[src/rtl/instr_fetch_unit_pkg.sv]
// Shared definitions for the fetch unit and control unit: control-word field
// positions, PC-select encodings and fetch FSM states.
package instr_fetch_unit_pkg;

  localparam int CW_W     = 34;
  localparam int CW_NS_HI = 33;
  localparam int CW_NS_LO = 32;
  localparam int CW_AS    = 31;
  localparam int CW_DS_HI = 30;
  localparam int CW_DS_LO = 29;
  localparam int CW_PS_HI = 28;
  localparam int CW_PS_LO = 27;
  localparam int CW_PCSEL = 26;
  localparam int CW_KSEL  = 25;
  localparam int CW_IL    = 24;
  localparam int CW_SL    = 23;
  localparam int CW_FS_HI = 22;
  localparam int CW_FS_LO = 18;
  localparam int CW_C0    = 17;
  localparam int CW_MW    = 16;
  localparam int CW_RW    = 15;
  localparam int CW_DA_HI = 14;
  localparam int CW_DA_LO = 10;
  localparam int CW_SA_HI = 9;
  localparam int CW_SA_LO = 5;
  localparam int CW_SB_HI = 4;
  localparam int CW_SB_LO = 0;

  typedef logic [1:0] ps_t;
  localparam ps_t PS_HOLD = 2'b00;
  localparam ps_t PS_INC4 = 2'b01;
  localparam ps_t PS_REL  = 2'b10;
  localparam ps_t PS_REG  = 2'b11;

  typedef logic [1:0] ifu_state_t;
  localparam ifu_state_t ST_IDLE  = 2'd0;
  localparam ifu_state_t ST_FETCH = 2'd1;
  localparam ifu_state_t ST_ERR   = 2'd2;

endpackage

[src/rtl/instr_fetch_unit_pc_update.sv]
// Next-PC selection: hold, +4, word-scaled relative branch, or register jump.
// All arithmetic wraps modulo 2^64.
module instr_fetch_unit_pc_update
  import instr_fetch_unit_pkg::*;
(
  input  logic [63:0] pc,
  input  ps_t         ps,
  input  logic [63:0] k,
  input  logic [63:0] data_bus,
  output logic [63:0] pc_next,
  output logic [63:0] pc_plus4
);

  // k arrives sign-extended; its top two bits fall off the word scaling
  logic unused_k;
  assign unused_k = ^k[63:62];

  assign pc_plus4 = pc + 64'd4;

  always_comb begin
    pc_next = pc;
    case (ps)
      PS_INC4: pc_next = pc_plus4;
      PS_REL:  pc_next = pc + {k[61:0], 2'b00};
      PS_REG:  pc_next = data_bus;
      default: pc_next = pc;
    endcase
  end

endmodule

[src/rtl/instr_fetch_unit.sv]
// Instruction fetch unit: PC register, single-outstanding IR fetch with a wait
// budget, and the VCNZ status register. IFU_MISALIGN_TRAP_EN traps misaligned fetches.
module instr_fetch_unit
  import instr_fetch_unit_pkg::*;
#(
  parameter logic [63:0] RESET_PC      = 64'h0,
  parameter int          FETCH_TIMEOUT = 8
) (
  input  logic        clock,
  input  logic        reset,
  input  logic [33:0] cw,
  input  logic [63:0] k,
  input  logic [63:0] data_bus,
  input  logic [3:0]  alu_flags,
  output logic        imem_req,
  output logic [63:0] imem_addr,
  input  logic [31:0] imem_rdata,
  input  logic        imem_valid,
  output logic [31:0] instruction,
  output logic [3:0]  status,
  output logic [63:0] pc,
  output logic [63:0] pc_plus4,
  output logic        stall,
  output logic        fetch_err
);

  localparam int            TW       = $clog2(FETCH_TIMEOUT + 1);
  localparam logic [TW-1:0] TMO_LAST = TW'(FETCH_TIMEOUT - 1);

  ifu_state_t    state_q, state_d;
  logic [63:0]   pc_q, pc_d, addr_q, addr_d, pc_next;
  logic [31:0]   ir_q, ir_d;
  logic [3:0]    status_q, status_d;
  logic [TW-1:0] tmo_q, tmo_d;
  logic          il, sl, misalign;
  ps_t           ps;

  assign ps = cw[CW_PS_HI:CW_PS_LO];
  assign il = cw[CW_IL];
  assign sl = cw[CW_SL];

  // fields consumed by the datapath, not by fetch
  logic unused_cw;
  assign unused_cw = ^{cw[CW_NS_HI:CW_AS], cw[CW_DS_HI:CW_DS_LO],
                       cw[CW_PCSEL:CW_KSEL], cw[CW_FS_HI:CW_SB_LO]};

`ifdef IFU_MISALIGN_TRAP_EN
  assign misalign = |pc_q[1:0];
`else
  assign misalign = 1'b0;
`endif

  instr_fetch_unit_pc_update u_pc_update (
    .pc       (pc_q),
    .ps       (ps),
    .k        (k),
    .data_bus (data_bus),
    .pc_next  (pc_next),
    .pc_plus4 (pc_plus4)
  );

  assign stall     = (state_q != ST_IDLE);
  assign imem_req  = (state_q == ST_FETCH);
  assign fetch_err = (state_q == ST_ERR);
  assign imem_addr = addr_q;

  always_comb begin
    state_d = state_q;
    addr_d  = addr_q;
    tmo_d   = tmo_q;
    ir_d    = ir_q;
    case (state_q)
      ST_IDLE: begin
        if (il) begin
          if (misalign) begin
            state_d = ST_ERR;
          end else begin
            // fetch address is the pre-update PC, word aligned
            state_d = ST_FETCH;
            addr_d  = {pc_q[63:2], 2'b00};
            tmo_d   = '0;
          end
        end
      end
      ST_FETCH: begin
        if (imem_valid) begin
          ir_d    = imem_rdata;
          state_d = ST_IDLE;
        end else if (tmo_q == TMO_LAST) begin
          state_d = ST_ERR;
        end else begin
          tmo_d = tmo_q + TW'(1);
        end
      end
      default: state_d = ST_ERR;
    endcase
    pc_d     = stall ? pc_q : pc_next;
    status_d = sl ? alu_flags : status_q;
  end

  always_ff @(posedge clock or negedge reset) begin
    if (!reset) begin
      state_q  <= ST_IDLE;
      pc_q     <= RESET_PC;
      addr_q   <= '0;
      ir_q     <= '0;
      status_q <= '0;
      tmo_q    <= '0;
    end else begin
      state_q  <= state_d;
      pc_q     <= pc_d;
      addr_q   <= addr_d;
      ir_q     <= ir_d;
      status_q <= status_d;
      tmo_q    <= tmo_d;
    end
  end

  assign pc          = pc_q;
  assign instruction = ir_q;
  assign status      = status_q;

endmodule

[config.mk]
export PLATFORM = ihp-sg13g2
export DESIGN_NAME = instr_fetch_unit
export DESIGN_NICKNAME = d
export VERILOG_FILES = /design/src/rtl/instr_fetch_unit_pkg.sv /design/src/rtl/instr_fetch_unit_pc_update.sv /design/src/rtl/instr_fetch_unit.sv
export SDC_FILE = /design/constraint.sdc
export NUM_CORES = 1
export LEC_CHECK = 0
export BUFFER_PORTS_ARGS = -buffer_cell sg13g2_buf_1
export CORE_MARGIN = 25
export CORE_UTILIZATION = 45
export DETAILED_ROUTE_END_ITERATION = 10
export GPL_TIMING_DRIVEN = 0
export PLACE_DENSITY = 0.72
export SETUP_SLACK_MARGIN = 0.02
export SYNTH_ARGS = -nofsm -noshare
export SYNTH_HDL_FRONTEND = slang
export SYNTH_HIERARCHICAL = 1
export SYNTH_SLANG_ARGS = --single-unit
[constraint.sdc]
create_clock -name clock -period 2.29 [get_ports clock]
set_input_delay 0.1145 -clock clock [delete_from_list [all_inputs] [get_ports clock]]
set_output_delay 0.1145 -clock clock [all_outputs]
set_load 0.02 [all_outputs]
### Word-level counts from Yosys, hierarchy flattened

Cells that the tools add are included.

| operators by class | value |
|---|---|
| $add $sub $neg | 3 |
| reduce and logical (&&, ||, !) cells | 9 |
| bitwise logic cells | 1 |
| muxes and demuxes | 9 |
| eq/ne operators | 10 |

Operators by type and width:

| cell | number |
|---|---|
| $pmux 64 s3 | 1 |
| $add 64x3->64 const B | 1 |
| $add 64x64->64 | 1 |
| $mux 4 | 3 |
| $pmux 4 s2 | 1 |
| $reduce_and 2->1 | 4 |
| $eq 2x2->1 const B | 3 |
| $mux 2 | 3 |
| $ne 2x2->1 const B | 3 |
| $add 4x1->4 const B | 1 |
| $eq 2x1->1 const B | 2 |
| $eq 4x3->1 const B | 1 |
| $pmux 2 s2 | 1 |
| $reduce_and 4->1 | 1 |
| $reduce_bool 2->1 | 2 |
| $ne 3x1->1 const B | 1 |
| $reduce_bool 3->1 | 1 |
| $logic_not 2->1 | 1 |
| $not 1->1 | 1 |

| storage, ports and cells | value |
|---|---|
| word-level logic and storage cells | 38 |
| bits in registers | 168 |
| input port bits | 201 |

### Longest topological paths before layout

Gate-level depths: netlist of run 1.

| logic depth | value |
|---|---|
| word-level depth | 4 |
| mapped depth | 19 |
| mapped depth without buffers | 13 |

### Modules after synthesis

Netlist of run 1, hierarchy kept.

Modules (own cells, without submodules):

| module | sequential area each (um^2) | area each (um^2) | times used | cells an instance |
|---|---|---|---|---|
| instr_fetch_unit_pc_update | 0.0 | 13431.4 | 1 | 1339 |
| instr_fetch_unit | 8230.1 | 11612.0 | 1 | 375 |

### Worst setup path after synthesis of run 1

No wires, ideal clock.

| timing | value |
|---|---|
| path type | register to register |
| from | register pc_q[3], in the netlist pc[3] |
| to | register pc_q[60], in the netlist pc[60] |
| setup time | 122 ps |
| clock period less this slack | 2359 ps |
| cell stages (with the launch flop) | 20 |
| data arrival time | 2237 ps |
| path buffers | 6 |
| setup slack | -69 ps |
| path through | dfrbpq_1 > buf_2 > nand3_1 > buf_2 > nor4_2 > nand4_1 > buf_2 > or4_1 > buf_4 > or2_1 > buf_4 > nor3_2 > and2_1 > buf_2 > nand3_1 > xnor2_1 > o21ai_1 > o21ai_1 > a21o_1 > mux2_1 |

| between the ends | value |
|---|---|
| cells in the longest elaborated chain, start to end | 2 |
| elaborated cells between the ends (all ways) | 3 |
| classes of those cells | add/sub: 2; mux: 1 |

RTL lines:

| what | line | source |
|---|---|---|
| start: declaration | instr_fetch_unit.sv:31 | `logic [63:0] pc_q, pc_d, addr_q, addr_d, pc_next;` |
| start signal: assignment | instr_fetch_unit.sv:111 | `pc_q <= pc_d;` |
| $add 64x64->64 or $add 64x3->64 (tied branches) | instr_fetch_unit_pc_update.sv:24, instr_fetch_unit_pc_update.sv:18 |  |
| $pmux 64 s3 (*) | instr_fetch_unit_pc_update.sv:22 | `case (ps)` |
| named net pc_next[60] | instr_fetch_unit.sv:31 |  |

Mark *: on every way through the listed nets, which the timed path passes. The rest lies on a longest branch.
A chain may end at the register's enable or synchronous reset.

### Worst setup path after layout of run 1

| timing | value |
|---|---|
| from | register pc_q[18], in the netlist pc[18] |
| to | register pc_q[52], in the netlist pc[52] |

Same word-level chain as after synthesis.

==> metrics.md, run 1 <==
| Metric | Value |
|---|---|
| Status | `complete, but fails checks` |
| Failing checks | `max-fanout violations, negative setup slack` |
| Ys Warns | `4` |
| Residual DRC | `0` |
| Initial DRC count | `1432` |
| CTS tree | `built` |
| # IOs | `432` |
| Root Buffer | `buf_8` |
| Worst Path Class, Setup | `reg -> reg` |
| Share of layout cells above drive strength 1 | `0.1478` |
| Worst skew pair latency | `380 ps` |
| Final Cell Area | `34700 sq um` |
| R2R Setup Slk | `-400 ps` |
| Post-Syn Area per Cell | `14.61 sq um` |
| CP required | `2540 ps` |
| Clock Path Buffers | `3` |
| Port Buffers | `369` |
| Worst setup slack after placement | `-793.7 ps` |
| Hold Path Origin | `imem_valid` |
| Post-synthesis cell type count | `39` |
| Hold path cells | `3` |
| Slew Limit Fails | `0` |
| Commonest non-fill, non-tap cell in the layout | `buf_1` |
| Final worst setup slack | `-404.7 ps` |
| Initial core utilization | `0.4543` |
| Commonest cells after routing, fill and taps aside | `buf_1, mux2_1, o21ai_1, nand2_1, xnor2_1` |
| Core area | `55120 sq um` |
| Slew HR | `0.8225` |
| Total global-route track usage | `0.1337` |
| Pin count of the biggest net entering global routing | `17` |
| Synth Cell Area | `25040 sq um` |
| CP arrival | `2950 ps` |
| Number of global-route vias before repair | `15380` |
| Drt first pass iters | `5` |
| CP Max Fanout | `5` |
| Max Cap Violations | `0` |
| #FFs+latches synth | `168` |
| Syn-to-layout area delta | `38.54%` |
| Die Ht | `285.9 um` |
| H-tree lvl count | `5` |
| RR Startpoint | `pc[18]` |
| N_diodes | `0` |
| Max VDD drop | `14.42 mV` |
| Antenna violations before repair | `0` |
| Num CTS Buffers | `49` |
| DRT antenna net count | `0` |
| GRT overflow | `0` |
| Die ar. | `81740 sq um` |
| Final setup viols | `78` |
| First-pass GRT wire length | `122.0 mm` |
| Endpoints failing hold | `0` |
| Total vias in the final route | `16370` |
| Worst setup EP type | `register` |
| Placement-stage cell area | `28730 sq um` |
| Total wire length | `89.90 mm` |
| Final min period | `2695 ps` |
| Number of tapcells | `0` |
| Highest clock rate | `371.1 MHz` |
| Routed WL per cell | `34.87 um` |
| Row count | `62` |
| Hold Path Sink | `state_q[1]` |
| Placer Congestion | `0.6012` |
| Max-fanout violation count | `1` |
| Leakage power | `1542 nW` |
| RR Endpoint | `pc[52]` |
| Crit share post-route | `1.177` |
| RSZ-0062 raised after global routing | `yes` |
| Clock sinks | `168` |
| Sequential fraction of the synthesis area | `0.3286` |
| Post-layout nets | `2773` |
| Mapped Cells | `1714` |
| Power Density | `617.8 nW/um^2` |
| Hold WC Path Type | `in -> reg` |
| Fin Setup TNS | `-17740 ps` |
| Clock skew | `9.739 ps` |
| Chip width | `285.9 um` |
| Worst slew pin tran | `445.0 ps` |
| R2R depth | `21` |
| Via density | `6.349` |
| Reg clk slew, reported paths | `30 ps` |
| DP HPWL | `67.91 mm` |
| Startpoint types | `register` |
## cells in the mapped netlist (all sizes together)
| cell type | count | area [sq um] |
|---|---|---|
| a21o | 39 | 495.3 |
| a21oi | 87 | 800.2 |
| a221oi | 35 | 508.0 |
| a22oi | 18 | 195.3 |
| and2 | 37 | 337.5 |
| and3 | 10 | 127.0 |
| and4 | 9 | 130.6 |
| buf | 158 | 1399 |
| dfrbpq | 168 | 8230 |
| inv | 54 | 293.9 |
| mux2 | 178 | 3230 |
| nand2 | 172 | 1263 |
| nand2b | 20 | 181.4 |
| nand3 | 69 | 626.0 |
| nand3b | 2 | 25.40 |
| nand4 | 31 | 337.5 |
| nor2 | 132 | 968.9 |
| nor2b | 14 | 130.6 |
| nor3 | 39 | 375.6 |
| nor4 | 20 | 272.2 |
| o21ai | 152 | 1379 |
| or2 | 30 | 274.0 |
| or3 | 7 | 88.91 |
| or4 | 2 | 29.03 |
| tielo | 1 | 7.258 |
| xnor2 | 147 | 2134 |
| xor2 | 83 | 1205 |
## sequential cells by signal, summed over array words and instances, names as in the netlist
name and count:
pc 64, imem_addr 62, instruction 32, status 4, tmo_q 4, state_q 2
## cells by family (layout without fill, tap and decap cells)
logic type	Yosys count	count (layout)	synth area share
and+or+nand+nor	594	594	0.2063
AOI/OAI and AO/OA	331	331	0.1349
xor gates and xnor gates	230	230	0.1333
buffers and inverters	212	1075	0.06760
muxes	178	178	0.1290
DFF	168	168	0.3286
other	1	2	0.0002898
## report_power, final
part | internal, W | total, W | switching, W
sequential | 0.00587 | 0.00658 | 0.000704
clock | 0.00208 | 0.00315 | 0.00107
combinational | 0.00529 | 0.0117 | 0.00641
## stage by stage
stage | hold WS (ps) | instances | total power (W) | utilization
after floorplan | 200.3 | 1715 | 0.01313 | -
after global placement | 277.8 | 2084 | 0.01580 | 0.5055
after detailed placement | 283.3 | 2204 | 0.01619 | 0.5213
after CTS | 0.3066 | 2445 | 0.02024 | 0.5956
after global routing | 8.052 | 2578 | 0.02249 | 0.6294
final | 27.84 | 2578 | 0.02143 | 0.6294
## how the worst max path moves through the flow
stage	from	to	slack, ps	depth (start not counted)
after global placement	reset	imem_addr[26]	-2160	1
after CTS	pc[17]	pc_plus4[60]	-360	17
after global routing	pc[18]	pc[19]	-580	30
after floorplan	pc[5]	pc[60]	20	18
final	pc[18]	pc[52]	-400	21
after detailed placement	pc[18]	pc[62]	-790	15
## repair_timing
action,4_1_cts,5_1_grt
setup buffers,149,166
setup endpoints to repair,86,91
endpoints found under the hold margin,38,1
pin swaps,81,130
gates resized for setup,166,169
hold buffers,41,1
## layer usage
metal / wire, um / share of wire / up-vias / track usage
Metal5: 190 / 0.0021 / - / 0
Metal4: 7937 / 0.088 / 27 / 0.01636
Metal3: 40360 / 0.45 / 925 / 0.2204
Metal2: 41410 / 0.46 / 7686 / 0.3080
Metal1: - / - / 7731 / -
## critical path, stage by stage, from the launching register on
cell and delay (ps):
dfrbpq_2 210, buf_8 90, buf_1 90, buf_8 90
xor2_1 160, buf_2 120, buf_2 80, nand2_2 80
nor3_2 80, a221oi_1 100, buf_2 140, a21o_1 150
nand3_1 50, buf_4 110, a21oi_2 60, o21ai_1 110
buf_2 120, a21oi_2 70, o21ai_1 150, mux2_1 190
a221oi_1 170, mux2_1 140
## layout make-up
type	count	area [sq um]
sequential	168	8281
tie	2	14.52
fill	2795	20430
multi-input combinational	1333	15570
buffer	146	1569
clock buffer	49	1504
inverter	54	293.9
clock inverter	8	43.55
timing repair buffer	818	7419
Note: power is estimated with default switching activity, not from simulation.
==> run 2: changes to the inputs <==
--- a/config.mk
+++ b/config.mk
@@ -6,7 +6,7 @@
 export NUM_CORES = 1
 export LEC_CHECK = 0
 export BUFFER_PORTS_ARGS = -buffer_cell sg13g2_buf_1
-export CORE_MARGIN = 25
+export CORE_MARGIN = 24
 export CORE_UTILIZATION = 45
 export DETAILED_ROUTE_END_ITERATION = 10
 export GPL_TIMING_DRIVEN = 0
==> run 2 against run 1 <==
  * The run still ends with max-fanout violations, negative setup slack unresolved
  * Sequential power about the same
  * Register-to-register slack about the same
  * Fmax decreased by 1.1%
  * Wire length decreased by 0.31%
  * Die area decreased by 1.4%
  * Critical path depth decreased by 5
  * Sequential share of layout area increased by 0.13 points
  * Critical path type is now reg -> out
  * Largest cell class unchanged
==> metrics.md, run 2 (synthesis results as in run 1) <==
| Metric | Value |
|---|---|
| Max VDD drop | `20.59 mV` |
| Comb pwr share | `0.545` |
| CP required | `2180 ps` |
| Placer Congestion | `0.5986` |
| Port Buffers | `369` |
| Largest register FFs | `64` |
| Worst Path Class, Setup | `reg -> out` |
| Startpoint types | `register` |
| DP HPWL | `67.82 mm` |
| Die ar. | `80600 sq um` |
| Die Ht | `283.9 um` |
| WP buf/inv | `7` |
| First-pass GRT wire length | `124.0 mm` |
| Metal2 wire length | `40.88 mm` |
| Switching Power | `0.008152 W` |
| Worst path most repeated cell | `buf_8` |
| Final worst setup slack | `-433.4 ps` |
| Failing checks | `max-fanout violations, negative setup slack` |
| # IOs | `432` |
| Leakage power | `1507 nW` |
| Syn-to-layout area delta | `37.85%` |
| Core area | `54340 sq um` |
| Total global-route track usage | `0.1373` |
| Power Density | `620.2 nW/um^2` |
| Hold slack | `30.79 ps` |
| Chip width | `283.9 um` |
| Antenna violations before repair | `0` |
| Clock power frac | `0.149` |
| Commonest cells after routing, fill and taps aside | `buf_1, mux2_1, nand2_1, o21ai_1, xnor2_1` |
| Crit share post-route | `1.189` |
| Root Buffer | `buf_8` |
| Slew HR | `0.8084` |
| Clock skew | `15.92 ps` |
| Drt first pass iters | `5` |
| Number of global-route vias before repair | `15590` |
| Part of the power in registers | `0.307` |
| Clock Path Buffers | `3` |
| Slew Limit Fails | `0` |
| Worst path cell trace | `buf_8, nand3_1, buf_4, nor4_2, nand4_1, buf_4, or4_1, buf_8, buf_16, or2_1, buf_8, nor3_2, and2_2, nand2_2, xnor2_1, buf_2` |
| Row count | `61` |
| WL Metal3 | `40.37 mm` |
| Final setup viols | `68` |
| Worst skew pair latency | `390 ps` |
| Share of layout cells above drive strength 1 | `0.1427` |
| Core Util, Final | `0.6353` |
| Initial DRC count | `1362` |
| Metal4 wire length | `8.097 mm` |
| CP max stage cell | `nand4_1` |
| Highest clock rate | `367.2 MHz` |
| Number of tapcells | `0` |
| Switching Share | `0.3808` |
| Status | `complete, but fails checks` |
| Post-layout nets | `2773` |
| Clock sinks | `168` |
| Worst slew pin tran | `480.5 ps` |
| Pin count of the biggest net entering global routing | `17` |
| CP arrival | `2610 ps` |
| Critical Path Max Stage Delay | `250 ps` |
| Worst setup slack after placement | `-824.1 ps` |
| CP Max Fanout | `5` |
| Total wire length | `89.62 mm` |
| Power Total | `0.02141 W` |
| Initial core utilization | `0.4609` |
| Endpoints failing hold | `0` |
| Routed WL per cell | `34.75 um` |
| Dpl cells | `2207` |
| Post-route insts no fill | `2579` |
| N_diodes | `0` |
| Internal Power | `0.01326 W` |
| Worst setup EP type | `output port` |
| Delay-heaviest family, CP | `simple AND/OR/NAND/NOR gates` |
| Final min period | `2723 ps` |
| GRT overflow | `0` |
| Reg clk slew, reported paths | `30 ps` |
| Hold WC Path Type | `in -> reg` |
| Residual DRC | `0` |
| DRT antenna net count | `0` |
| Commonest non-fill, non-tap cell in the layout | `buf_1` |
| Max Cap Violations | `0` |
| Max-fanout violation count | `1` |
| Num CTS Buffers | `49` |
| Via density | `6.397` |
| RSZ-0062 raised after global routing | `yes` |
| CTS tree | `built` |
| Total vias in the final route | `16500` |
| H-tree lvl count | `5` |
[run 2: cell count changes in the layout (fill, tap and decap cells not counted), moves of 4 or more]
cell     delta
nand2_1     +4
buf_4       +6
nand2_2     -4
nor2_1      +8
nor2_2      -8
[run 2: power groups by stage]
stage	logic (W)	registers, W	clock network, W
floorplan	0.00598	0.00715	0
global placement	0.00921	0.00658	0
detailed placement	0.00960	0.00657	0
CTS	0.0107	0.00656	0.00319
global route	0.0125	0.00669	0.00334
finish	0.0117	0.00657	0.00318
[run 2: through the flow]
stage | area [sq um] | setup TNS (ps)
floorplan | 25180 | 0
global placement | 27860 | -365750
detailed placement | 28750 | -23930
CTS | 33100 | -8499
global route | 34520 | -20620
finish | 34520 | -12930
[run 2: cell type report]
type | count | area (sq um)
Clock inverter | 8 | 43.55
Sequential cell | 168 | 8285
Buffer | 147 | 1550
Tie cell | 2 | 14.52
Fill cell | 2719 | 19820
Timing Repair Buffer | 817 | 7301
Clock buffer | 50 | 1511
Multi-Input combinational cell | 1333 | 15520
Inverter | 54 | 293.9
[run 2: timing repair]
item,in CTS,in global routing
setup buffers,162,164
endpoints found under the setup margin,85,97
hold buffers,40,0
gates resized for setup,183,124
hold endpoints to repair,38,0
pin swaps,86,127
[run 2: final timing paths]
| check | from | to | slack (ps) | depth (start not counted) |
|---|---|---|---|---|
| max in group asynchronous | reset | instruction[28] | 1270 | 6 |
| setup / recovery | pc[5] | pc_plus4[60] | -430 | 16 |
| min in group asynchronous | reset | pc[18] | 350 | 3 |
| hold / removal | cw[23] | status[0] | 30 | 2 |
| hold reg to reg | tmo_q[3] | tmo_q[3] | 290 | 1 |
| setup reg to reg | pc[5] | pc[60] | -410 | 19 |
[run 2: layer usage]
metal	vias to the layer above	global-route usage	share of wire
Metal1	7735	-	-
Metal2	7745	0.3162	0.46
Metal3	986	0.2263	0.45
Metal4	31	0.01625	0.090
Metal5	-	0.0004681	0.0030
